$ cat config.mk
export PLATFORM = asap7
export DESIGN_NAME = serial_subtractor
export DESIGN_NICKNAME = d
export VERILOG_FILES = /design/src/rtl/serial_sub_pkg.sv /design/src/rtl/full_subtractor.sv /design/src/rtl/serial_subtractor.sv
export SDC_FILE = /design/constraint.sdc
export NUM_CORES = 1
export LEC_CHECK = 0
export ABC_AREA = 1
export BUFFER_PORTS_ARGS = -buffer_cell BUFx2_ASAP7_75t_R
export CAP_MARGIN = 10
export CORE_MARGIN = 1
export CORE_UTILIZATION = 44
export CORNER = BC
export DETAILED_ROUTE_END_ITERATION = 7
export PLACE_DENSITY = 0.71
export SYNTH_ARGS = -nofsm -noshare
export SYNTH_HDL_FRONTEND = slang
export SYNTH_SLANG_ARGS = --single-unit
$ cat constraint.sdc
# times in ps, capacitances in fF
create_clock -name CLK -period 480 [get_ports CLK]
set_input_delay 24 -clock CLK [delete_from_list [all_inputs] [get_ports CLK]]
set_output_delay 24 -clock CLK [all_outputs]
set_load 5 [all_outputs]
$ cat src/rtl/serial_sub_pkg.sv
// Shared types for the bit-serial subtractor: FSM state encoding.
package serial_sub_pkg;

   localparam int unsigned STATE_W = 2;

   typedef enum logic [STATE_W-1:0] {
      IDLE,
      SHIFT,
      FIN
   } state_t;

endpackage

$ cat src/rtl/full_subtractor.sv
// Single-bit full subtractor cell, gate level: D = A^B^BIN, BO = ~A&B | ~(A^B)&BIN.
module full_subtractor (
   output logic D,
   output logic BO,
   input  logic A,
   input  logic B,
   input  logic BIN
);

   logic axb;
   logic na;
   logic nxb;
   logic t_ab;
   logic t_bin;

   xor g_x1 (axb, A, B);
   xor g_x2 (D, axb, BIN);
   not g_n1 (na, A);
   and g_a1 (t_ab, na, B);
   not g_n2 (nxb, axb);
   and g_a2 (t_bin, nxb, BIN);
   or  g_o1 (BO, t_ab, t_bin);

endmodule

$ cat src/rtl/serial_subtractor.sv
// Bit-serial A - B, LSB first, one full-subtractor cell with a registered borrow.
// Result registers update once per operation and hold until the next one completes.
module serial_subtractor
   import serial_sub_pkg::*;
#(
   parameter int unsigned WIDTH = 8
) (
   input  logic             CLK,
   input  logic             RST,
   input  logic             START,
   input  logic [WIDTH-1:0] A,
   input  logic [WIDTH-1:0] B,
   output logic [WIDTH-1:0] DIFF,
   output logic             BOUT,
   output logic             VOUT,
   output logic             BUSY,
   output logic             DONE
);

   localparam int unsigned CW = $clog2(WIDTH) + 1;

   state_t           state;
   state_t           state_nxt;
   logic [WIDTH-1:0] sa;
   logic [WIDTH-1:0] sb;
   logic [WIDTH-1:0] sr;
   logic [WIDTH-1:0] sr_nxt;
   logic             borrow;
   logic             bmsb;
   logic [CW-1:0]    count;
   logic             last;
   logic             d;
   logic             bo;

   full_subtractor u_cell (
      .D   (d),
      .BO  (bo),
      .A   (sa[0]),
      .B   (sb[0]),
      .BIN (borrow)
   );

   assign last   = (count == CW'(WIDTH - 1));
   assign sr_nxt = {d, sr[WIDTH-1:1]};

   // Overflow is borrow-into-MSB xor borrow-out; both are latched on the MSB edge,
   // so deriving it from the two registers keeps it stable between operations.
   assign VOUT = BOUT ^ bmsb;

   // State register; reset takes priority over any request.
   always_ff @(posedge CLK) begin
      if (RST) state <= IDLE;
      else     state <= state_nxt;
   end

   // Next-state decode and status strobes.
   always_comb begin
      state_nxt = state;
      BUSY      = 1'b0;
      DONE      = 1'b0;
      case (state)
         IDLE:  if (START) state_nxt = SHIFT;
         SHIFT: begin
            BUSY = 1'b1;
            if (last) state_nxt = FIN;
         end
         FIN: begin
            DONE      = 1'b1;
            state_nxt = IDLE;
         end
         default: state_nxt = IDLE;
      endcase
   end

   // Operand capture, serial datapath and result registers.
   always_ff @(posedge CLK) begin
      if (RST) begin
         sa     <= '0;
         sb     <= '0;
         sr     <= '0;
         borrow <= 1'b0;
         bmsb   <= 1'b0;
         count  <= '0;
         DIFF   <= '0;
         BOUT   <= 1'b0;
      end else begin
         case (state)
            IDLE: begin
               if (START) begin
                  sa     <= A;
                  sb     <= B;
                  sr     <= '0;
                  borrow <= 1'b0;
                  count  <= '0;
               end
            end
            SHIFT: begin
               sr     <= sr_nxt;
               sa     <= sa >> 1;
               sb     <= sb >> 1;
               borrow <= bo;
               count  <= count + CW'(1);
               if (last) begin
                  bmsb <= borrow;
                  DIFF <= sr_nxt;
                  BOUT <= bo;
               end
            end
            default: ;
         endcase
      end
   end

endmodule

== Yosys cells after proc, flatten, opt, wreduce, memory -nomap -nowiden ==
Cells that the tools add are included.

* Word-level logic and storage cells: 43
* Register bits after elaboration: 41
* Input bits: 19
* Output and inout port bits: 12

* Muxes and demuxes: 15
* Add/sub/neg operators: 1
* Bitwise logic cells: 8
* Reduce and logical (&&, ||, !) cells: 5
* Equal/unequal tests: 5

{| class="wikitable"
|+ Operators with widths
! cell !! number
|-
| $pmux W8 S2 || 3
|-
| $mux W8 || 3
|-
| $pmux W4 S2 || 1
|-
| $reduce_and A2 Y1 || 3
|-
| $add A4 B1 Y4 const B || 1
|-
| $eq A4 B3 Y1 const B || 1
|-
| $mux W2 || 2
|-
| $mux W4 || 1
|-
| $ne A2 B2 Y1 const B || 2
|-
| $pmux W2 S2 || 1
|-
| $mux W1 || 3
|-
| $xor A1 B1 Y1 || 3
|-
| $and A1 B1 Y1 || 2
|-
| $eq A2 B1 Y1 const B || 1
|-
| $eq A2 B2 Y1 const B || 1
|-
| $logic_not A2 Y1 || 1
|-
| $not A1 Y1 || 2
|-
| $pmux W1 S2 || 1
|-
| $reduce_bool A2 Y1 || 1
|-
| $or A1 B1 Y1 || 1
|}

== Logic depth before layout (Yosys ltp) ==
Gate-level depths: netlist (run 1).

* Word-level depth: 5
* Depth in mapped cells: 7
* Depth with buffers taken out: 5

== Cells and area by module ==
From an unflattened synthesis (run 1), not the netlist that was laid out.

* Cell total of the unflattened synthesis: 253
* Area total of the unflattened synthesis: 31.566 µm²

{| class="wikitable"
|+ Modules (own cells, without submodules)
! module !! cells each !! instances !! seq. area each (µm²) !! area each (µm²)
|-
| serial_subtractor || 250 || 1 || 11.664 || 31.216
|-
| full_subtractor || 3 || 1 || 0.000 || 0.350
|}

== Worst setup path after synthesis (run 1) ==
OpenSTA, ideal clock, no wires.

* Path kind: register to register
* Start: register state[1]
* End: register sa[5]
* Arrival: 148.1 ps
* Library setup time: 15.2 ps
* Path slack: 316.7 ps
* Required time: 464.8 ps
* Buffers on the path: 2
* Clock period less this slack: 163.3 ps
* Cell stages (with the launch flop): 7
* Path through: DFFHQNx1 INVx5 AO21x2 BUFx12f BUFx12f AO21x2 NOR2x2

* Cells in the longest elaborated chain, start to end: 3
* Elaborated cells on any way between the ends: 6
* Those cells by class: 2 x eq/ne; 1 x mux; 3 x reduce/logical

{| class="wikitable"
|+ Ends and longest elaborated chain
! item !! line !! text
|-
| from (decl) || serial_subtractor.sv:22 || <nowiki>state_t state;</nowiki>
|-
| from (signal assigned) || serial_subtractor.sv:53 || <nowiki>else state <= state_nxt;</nowiki>
|-
| $eq A2 B1 Y1 / $logic_not A2 Y1 (equally long branches) || serial_subtractor.sv:87 || <nowiki>case (state)</nowiki>
|-
| $reduce_bool A2 Y1 (no line) / $ne A2 B2 Y1 (equally long branches) || n/a ||
|-
| $reduce_and A2 Y1 (no line) || n/a ||
|-
| to (signal assigned) || serial_subtractor.sv:99 || <nowiki>sa <= sa >> 1;</nowiki>
|-
| to (decl) || serial_subtractor.sv:24 || <nowiki>logic [WIDTH-1:0] sa;</nowiki>
|}

Several ways; a longest one is shown, not always the timed one.
A chain may end at the register's enable or synchronous reset.

== Worst setup path in the final report (run 1) ==
* Start: register state[0]
* End: output BUSY

* Cells in the longest elaborated chain, start to end: 2

{| class="wikitable"
|+ Ends and longest elaborated chain
! item !! line !! text
|-
| $eq A2 B1 Y1 || serial_subtractor.sv:61 || <nowiki>case (state)</nowiki>
|-
| $mux W1 || serial_subtractor.sv:61 ||
|-
| to (decl) || serial_subtractor.sv:16 || <nowiki>output logic BUSY,</nowiki>
|}

Every way passes these cells.

==> flow_summary.toml, run 1 <==
[status]
outcome = "finished, final reports clean"

[place]
placed_area_um2 = 34.0
io_buffers = 30
hpwl_um = 305
gp_congestion = 0.498

[worst_setup_path]
cp_max_fo = 23
crit_type = "reg2out"
crit_required_ps = 456
crit_path_end_kind = "output port"
rr_startpoint = "state[0]$_SDFFE_PP0P_"
cp-start-kind = "flop"
crit_path_start = "state[0]$_SDFFE_PP0P_"
crit_arrival_ps = 279
r2r_cells = 3
r2r-end = "count[1]$_SDFFE_PP0P_"
crit_end = "BUSY"
rrSetupSlack_ps = 221

[finish]
layout-drive-gt1-share_pct = 24.6
nets = 279
fin_area_um2 = 34.6
area_growth_pct = 6.98
antennaDiodeCount = 0
final_util_pct = 48.5

[clocking]
cts-root-buf = "BUFx2"
postCtsSetupRepairBufs = 0
tritoncts = "built"
cts_buffers = 5
cts_sinks = 40
cts_resized = 0
ctsHoldBuffers = 0
htree_levels = 2
cts_buffer_depth = 2
clk_pin_slew_ps = 25
clk_latency_ps = 39

[pwr]
p_clk_share_pct = 26.3
p_sw_mw = 0.0704
power_density_nw_per_um2 = 7040
intPower_mw = 0.173
leakage_nw = 19.1
pwr-share-comb_pct = 17.9
seq_power_share_pct = 55.8
p_sw_share_pct = 28.9
vdd_ir_drop_max_v = 0.00166

[synth]
ys_ff_latch = 40
netlist_area_um2 = 32.4
synth.avg_cell_area_um2 = 0.135
synth_area_leaders = "DFFHQNx1 36%, NOR2x1 11%, NOR3x1 6.9%, AOI21x1 5.8%, OA21x2 5.4%"
synthCells = 239
ys_seq_area_share_pct = 36.0
synth_warnings = 1
yosysTopAreaCell = "DFFHQNx1"
ys_types = 26
syn_nets = 259
synth_top_area_share_pct = 36.0

[global_route]
grt_usage_pct = 5.48
grt_overflow = 0
grt_pass1_wl_um = 794
grt_max_degree = 43
first_global_vias = 1853

[floorplan]
coreArea_um2 = 71.4
rows = 31
start_util_pct = 45.3
die_area_um2 = 112
die_h_um = 10.6
pin_count = 31
dieWidth_um = 10.6

[route]
ant_nets = 0
m3WireLength_um = 217
dr.pass1.iters = 2
m2_length_um = 186
detail_route.wl_per_cell_um = 1.41
route.m4.wl_um = 24
vias_per_cell = 5.95
dr_total_vias = 1915
drt_iter0_markers = 32
wl_um = 453
route.detailed.drc = 0

[sta]
skew_ps = 3.22
tightest_slew_ps = 190
maxSlewViolCount = 0
slew_headroom_pct = 40.7
period_share_pct = 63.0
fmax_mhz = 3310
period_minus_slack_ps = 303
hold_viol = 0
setup_viol = 0
tns_ps = 0
rsz0062_at_grt = "no"

[worst_hold_path]
hold_class = "in2reg"

[flow_run]
drv_cap = 0
cell type report:
class	count	area, um^2
clock buffer	8	0.627
sequential	40	11.7
fill	385	36.8
timing repair buffer	30	2.19
tap	62	1.81
inverter	32	1.49
multi-input combinational	150	16.9
worst min-delay path by stage:
stage | cells past startpoint | slack, ps | to | from
final | 4 | 6 | sb[7]$_SDFFE_PP0P_ | B[7]
after global routing | 4 | 5 | sa[7]$_SDFFE_PP0P_ | A[7]
after global placement | 1 | 41 | count[2]$_SDFFE_PP0P_ | count[2]$_SDFFE_PP0P_
after floorplan | 3 | 36 | sa[7]$_SDFFE_PP0P_ | A[7]
after detailed placement | 1 | 41 | count[2]$_SDFFE_PP0P_ | count[2]$_SDFFE_PP0P_
after CTS | 4 | 6 | sb[7]$_SDFFE_PP0P_ | B[7]
layer usage:
| layer | share of wire (%) | up-vias | global-route usage (%) |
|---|---|---|---|
| M1 | - | 811 | - |
| M2 | 41 | 1015 | 12.0 |
| M3 | 48 | 62 | 10.5 |
| M4 | 5.3 | 27 | 1.90 |
| M5 | 5.5 | 0 | 2.32 |
| M6 | 0 | 0 | 0 |
| M7 | 0 | - | 0 |
critical path, stage by stage, from the launching register on:
cell and delay [ps]:
DFFHQNx1 85, NOR2x1 101, BUFx2 46
per-stage QoR:
step / setup WS (ps) / hold slack [ps] / power [mW] / std cells
final: 177 / 6.02 / 0.244 / 322
after global routing: 165 / 4.61 / 0.251 / 322
after CTS: 175 / 5.64 / 0.246 / 322
after detailed placement: 218 / 40.8 / 0.185 / 314
after global placement: 220 / 40.9 / 0.185 / 314
after floorplan: 317 / 36.4 / 0.185 / 239
power by group through the flow:
stage	clock network [mW]	logic, mW	registers (mW)
2_1_floorplan	0	0.0462	0.139
3_3_place_gp	0	0.0437	0.141
3_5_place_dp	0	0.0438	0.141
4_1_cts	0.0656	0.0439	0.136
5_1_grt	0.0692	0.0458	0.136
6_report	0.0642	0.0437	0.136
sequential cells by signal, indices dropped and copies added (netlist names):
register,cells
sr,7
DIFF,8
sa,8
borrow,1
count,4
sb,8
state,2
BOUT,1
bmsb,1
layout by cell type (no fill, tap or decap):
cell type  instances
OA21x2            17
XOR2x2             1
AOI211x1           1
NAND2x2            1
INVx5              1
NOR3x1            14
AO21x2             3
BUFx2             37
NOR2x2             2
NAND2x1           10
INVx1             30
BUFx4f             1
INVx3              1
OR4x1              2
OAI21x1           12
FAx1               1
AO21x1            13
NOR2x1            39
NAND3x1           10
DFFHQNx1          40
AOI21x1           16
AND3x1             1
AOI22x1            7
Yosys cell counts (all sizes together):
cell type and instances:
NAND2 11, AO21 16, OAI21 12, DFFHQN 40
INV 32, AOI211 1, AOI21 16, XOR2 1
OA21 17, NOR3 14, NOR2 41, AOI22 7
OR4 2, FA 1, NAND3 10, BUF 17
AND3 1
cell families (layout without fill, tap and decap cells):
kind of cell / after synthesis / in the layout / synth area share, %
buf+inv: 49 / 70 / 11.9
compound gates: 69 / 69 / 23.6
simple gates: 79 / 79 / 27.4
fa+ha+maj: 1 / 1 / 0.630
flops: 40 / 40 / 36.0
xor+xnor: 1 / 1 / 0.495
No activity file was read; power rests on OpenSTA's default activity.
==> run 2: changes to the inputs <==
Settings changed: ABC_AREA 1 to 0, PLACE_DENSITY 0.71 to 0.74.
Clock period 480 ps to 260 ps, I/O delays scaled along.
==> run 2 against run 1 <==
Compared with the run above: worst hold slack got worse by 3.3 ps; cell area decreased by 8.2%; first-iteration DRC count increased by 59%; register-to-register slack got worse by 160 ps; count of clock-buffer cells in the layout decreased by 1; cell count is 9.0% lower; synthesized area is 17% lower; global-route usage increased by 0.38 points; wire length fell by 7.1%; critical endpoint unchanged; largest cell class unchanged; critical path depth increased by 3.
==> flow_summary.toml, run 2 <==
[clocking]
clk_latency_ps = 39
ctsHoldBuffers = 16
postCtsSetupRepairBufs = 0
cts_sinks = 40
htree_levels = 2
clk_pin_slew_ps = 28
cts_resized = 0
cts_buffer_depth = 2
tritoncts = "built"
cts-root-buf = "BUFx2"
cts_buffers = 5

[sta]
slew_headroom_pct = 67.1
setup_slack_ps = 29.9
tightest_slew_ps = 105
maxSlewViolCount = 0
skew_ps = 3.69
setup_viol = 0
rsz0062_at_grt = "no"
tns_ps = 0
period_share_pct = 88.5
hold_viol = 0
fmax_mhz = 4350
holdWs_ps = 2.69
period_minus_slack_ps = 230

[finish]
layout-drive-gt1-share_pct = 42.6
area_growth_pct = 19.0
fillers = 303
nets = 256
layout_commonest_cell = "BUFx2"
final_util_pct = 54.5
largestRegisters = "DIFF (8), sa (8), sb (8)"
final_cell_mix = "52 x BUFx2, 40 x DFFHQNx1, 28 x INVx1"
antennaDiodeCount = 0

[route]
wl_um = 421
ant_nets = 0
m2_length_um = 174
m3WireLength_um = 191
vias_per_cell = 6.10
dr_total_vias = 1787
dr.pass1.iters = 2
detail_route.wl_per_cell_um = 1.44
drt_iter0_markers = 51
route.detailed.drc = 0
route.m4.wl_um = 31

[global_route]
grt_overflow = 0
grt_usage_pct = 5.86
first_global_vias = 1758
grt_pass1_wl_um = 740
grt_max_degree = 30

[floorplan]
die_area_um2 = 95.9
dieWidth_um = 9.79
rows = 28
start_util_pct = 45.8
pin_count = 31
die_h_um = 9.79
coreArea_um2 = 58.4

[worst_hold_path]
whs_endpoint = "sa[3]$_SDFFE_PP0P_"
hold_class = "in2reg"
min-delay-start = "A[3]"
hold_depth = 4

[worst_setup_path]
crit_path_start = "state[0]$_SDFFE_PP0P_"
cp_slowest_cell = "DFFHQNx1"
cp-start-kind = "flop"
slowest_delay_ps = 43
rrSetupSlack_ps = 56
path_buf_inv = 4
crit_required_ps = 247
r2r_cells = 5
critPathMostFrequentCell = "INVx1"
crit_path_end_kind = "output port"
worstPathCellList = "INVx1 -> NAND2x1 -> BUFx3 -> INVx1 -> BUFx2"
cp_top_family = "buffers and inverters"
r2r-end = "DIFF[2]$_SDFFE_PP0P_"
rr_startpoint = "count[0]$_SDFFE_PP0P_"
crit_arrival_ps = 217
cp_max_fo = 29
crit_type = "reg2out"

[place]
pre_cts_ws_ps = 58.7
gp_congestion = 0.488
hpwl_um = 283
io_buffers = 30

[synth]
synth_top_area_share_pct = 43.6
synth_area_leaders = "DFFHQNx1 44%, AOI221x1 11%, NAND2x1 7.5%, OA211x2 6.1%, OA21x2 5.3%"
synthCells = 192
synthTopCellsByCount = "40 x DFFHQNx1, 28 x INVx1, 23 x NAND2x1"
synth.avg_cell_area_um2 = 0.139
yosysMostFrequentCell = "DFFHQNx1"
syn_nets = 212
synthFlopType = "DFFHQNx1"
yosysTopAreaCell = "DFFHQNx1"
async_flop_share_pct = 0
ys_types = 25
ys_seq_area_share_pct = 43.6
synth_warnings = 1
ys_ff_latch = 40
netlist_area_um2 = 26.7

[status]
outcome = "finished, final reports clean"

[pwr]
vdd_ir_drop_max_v = 0.00356
power_density_nw_per_um2 = 14200
leakage_nw = 17.7

[flow_run]
drv_cap = 0
run 2: cell count changes in the layout (fill, tap and decap cells not counted), sizes merged, moves of 13 or more:
cell / previous run / this run
NOR2: 41 / 5
BUF: 38 / 59
AOI21: 16 / 0
AO21: 16 / 1
AOI221: 0 / 14
OA211: 0 / 14
NOR3: 14 / 1
run 2: layout make-up:
cell class	count	area [um^2]	share of cell area, %
Sequential cell	40	11.7	36.7
Clock buffer	7	0.671	2.11
Multi-Input combinational cell	109	12.7	39.8
Clock inverter	1	0.0729	0.229
Timing Repair Buffer	52	3.88	12.2
Tap cell	56	1.63	5.14
Inverter	28	1.22	3.85
run 2: per-stage QoR:
stage / area (um^2) / power (mW) / cells
3_5_place_dp: 29.9 / 0.317 / 269
5_1_grt: 31.8 / 0.464 / 293
2_1_floorplan: 26.7 / 0.307 / 192
4_1_cts: 31.8 / 0.452 / 293
3_3_place_gp: 29.9 / 0.317 / 269
6_report: 31.8 / 0.450 / 293
run 2: layer usage:
metal	vias up	track usage [%]	part of all wire (%)
M5	0	2.93	5.7
M1	750	-	-
M2	941	12.9	41
M7	-	0	0
M3	70	10.8	45
M6	0	0	0
M4	26	2.26	7.4
run 2: cell families (layout without fill, tap and decap cells):
logic type | after synthesis | in the layout | synth area share (%)
adders and majority gates | 1 | 1 | 0.764
buffers and inverters | 43 | 88 | 9.00
DFF | 40 | 40 | 43.6
and+or+nand+nor | 50 | 50 | 17.0
xor gates and xnor gates | 1 | 1 | 0.600
AOI/OAI and AO/OA | 57 | 57 | 29.0
run 2: report_power, final:
part / switching [mW] / internal [mW]
Sequential: 0.00718 / 0.242
Combinational: 0.0338 / 0.0300
Clock: 0.0780 / 0.0591
run 2: worst max-delay path by stage:
stage                            end  slack [ps]  depth (start not counted)
3_3_place_gp    DIFF[1]$_SDFFE_PP0P_          62                          5
6_report                        BUSY          30                          5
2_1_floorplan  count[3]$_SDFFE_PP0P_          82                          5
5_1_grt                         BUSY          20                          5
4_1_cts                         BUSY          36                          5
3_5_place_dp    DIFF[5]$_SDFFE_PP0P_          59                          5
run 2: worst register-to-register path, stage delays in order (launching register included):
cell and delay (ps):
DFFHQNx1 54, OR3x1 29, OR4x1 47, BUFx3 33, NAND2x1 13, OA211x2 20
==> run 3: changes to the inputs <==
Settings changed: ABC_AREA 0 to 1, CTS_BUF_LIST from default to BUFx2_ASAP7_75t_R BUFx4_ASAP7_75t_R BUFx8_ASAP7_75t_R, PLACE_DENSITY 0.74 to 0.73, REMOVE_ABC_BUFFERS from default to 1.
==> run 3 against run 2 <==
Compared with the run above: sequential share of layout area shrank 4.7 points; clock skew fell by 0.53 ps; critical path depth fell by 1; worst hold slack better by 4.2 ps; non-clock buffer count did not move; core utilization decreased by 3.4 points; critical path type unchanged.
==> flow_summary.toml, run 3 (same netlist as run 1, synthesis figures left out) <==
[route]
dr_total_vias = 1997
detail_route.wl_per_cell_um = 1.40
route.detailed.drc = 0
ant_nets = 0
dr.pass1.iters = 3
drt_iter0_markers = 55
wl_um = 481
vias_per_cell = 5.81

[worst_setup_path]
crit_path_end_kind = "output port"
worstPathCellList = "INVx5 -> NOR2x1 -> BUFx3 -> BUFx2"
cp_top_family = "buffers and inverters"
crit_required_ps = 247
path_buf_inv = 3
crit_type = "reg2out"
rrSetupSlack_ps = 69
crit_arrival_ps = 218
worstSetupPathDepth = 4
cp-start-kind = "flop"
cp_max_fo = 19
r2r-end = "sa[1]$_SDFFE_PP0P_"
r2r_cells = 5
rr_startpoint = "state[0]$_SDFFE_PP0P_"
cp_slowest_cell = "DFFHQNx1"
slowest_delay_ps = 60

[place]
placed_area_um2 = 34.5
dp.cells = 319
hpwl_um = 340
io_buffers = 30
gp_congestion = 0.509

[sta]
rsz0062_at_grt = "no"
fmax_mhz = 4330
skew_ps = 3.17
tns_ps = 0
maxSlewViolCount = 0
period_share_pct = 88.8
setup_viol = 0
hold_viol = 0
slew_headroom_pct = 64.5
period_minus_slack_ps = 231
tightest_slew_ps = 114

[pwr]
p_sw_share_pct = 28.5
power_density_nw_per_um2 = 12800
leakage_nw = 20.3
intPower_mw = 0.333
pwr-share-comb_pct = 19.2
p_sw_mw = 0.133
p_clk_share_pct = 27.3
seq_power_share_pct = 53.5
vdd_ir_drop_max_v = 0.00347

[clocking]
cts-root-buf = "BUFx2"
cts_sinks = 40
cts_buffers = 5
clk_latency_ps = 38
clk_pin_slew_ps = 26
htree_levels = 2
cts_buffer_depth = 2
postCtsSetupRepairBufs = 0
tritoncts = "built"

[floorplan]
coreArea_um2 = 71.4
dieWidth_um = 10.6
pin_count = 31
die_area_um2 = 112
start_util_pct = 45.3
die_h_um = 10.6
rows = 31

[finish]
largestRegisters = "DIFF (8), sa (8), sb (8)"
final_cell_mix = "54 x BUFx2, 40 x DFFHQNx1, 39 x NOR2x1"
fin_cells = 344
nets = 301
final_util_pct = 51.0
layout_commonest_cell = "BUFx2"
fillers = 385
layout-drive-gt1-share_pct = 30.5
fin_area_um2 = 36.4
antennaDiodeCount = 0
area_growth_pct = 12.5

[worst_hold_path]
min-delay-start = "RST"
hold_depth = 2
hold_class = "in2reg"
whs_endpoint = "DIFF[5]$_SDFFE_PP0P_"

[flow_run]
drv_cap = 0

[global_route]
grt_pass1_wl_um = 817
grt_usage_pct = 5.57
grt_max_degree = 26
first_global_vias = 2010
grt_overflow = 0

[status]
outcome = "finished, final reports clean"
==> run 3: cell types whose count changed in the layout (fill, tap and decap cells not counted), moves of 5 or more <==
cell	before	now
NOR2x1	4	39
AOI21x1	0	16
AOI221x1	14	0
OA211x2	14	0
NAND2x1	23	10
NOR3x1	1	14
AO21x1	1	13
AND2x2	10	0
NAND3x1	0	10
OAI21x1	2	12
AO32x1	8	0
AOI22x1	1	7
OR3x1	5	0
==> run 3: power groups by stage <==
stage	Clock (mW)	Sequential [mW]	Combinational (mW)
CTS	0.130	0.249	0.0900
global placement	0	0.258	0.0839
global route	0.136	0.250	0.0938
detailed placement	0	0.258	0.0842
floorplan	0	0.259	0.0640
finish	0.127	0.249	0.0895
==> run 3: worst max path at each step <==
stage	from	endpoint	slack [ps]
after global routing	state[1]$_SDFFE_PP0P_	BUSY	22
after global placement	state[0]$_SDFFE_PP0P_	sb[0]$_SDFFE_PP0P_	72
after CTS	state[1]$_SDFFE_PP0P_	BUSY	31
final	state[1]$_SDFFE_PP0P_	BUSY	29
after floorplan	state[0]$_SDFFE_PP0P_	count[1]$_SDFFE_PP0P_	12
after detailed placement	state[0]$_SDFFE_PP0P_	sb[0]$_SDFFE_PP0P_	72
==> run 3: final cells by class <==
| class | instances | area, um^2 | area share (%) |
|---|---|---|---|
| well taps | 62 | 1.81 | 4.96 |
| flip-flops and latches | 40 | 11.7 | 32.0 |
| clock buffers | 8 | 0.685 | 1.88 |
| inverters | 32 | 1.49 | 4.08 |
| multi-input cells | 150 | 16.9 | 46.3 |
| repair buffers | 52 | 3.92 | 10.8 |
==> run 3: timing repair <==
item / in CTS / in global routing
endpoints found under the hold margin: 17 / 0
hold buffers: 17 / 0
resized for setup: 0 / 0
==> run 3: through the flow <==
step | hold WS, ps | worst slack, ps | power (mW)
global placement | 39.2 | 72.0 | 0.342
CTS | 6.76 | 31.0 | 0.469
finish | 6.93 | 29.2 | 0.466
detailed placement | 39.1 | 72.3 | 0.343
global route | 6.16 | 22.1 | 0.480
floorplan | 7.73 | 11.7 | 0.323
==> run 3: metal layers <==
layer  routed length, um  vias to the layer above  global-route usage [%]
M7                     0                        -                       0
M6                     0                        0                       0
M5                    18                        0                    2.43
M4                    25                       31                    1.46
M3                   251                       58                    11.6
M2                   186                     1053                    11.5
M1                     -                      855                       -
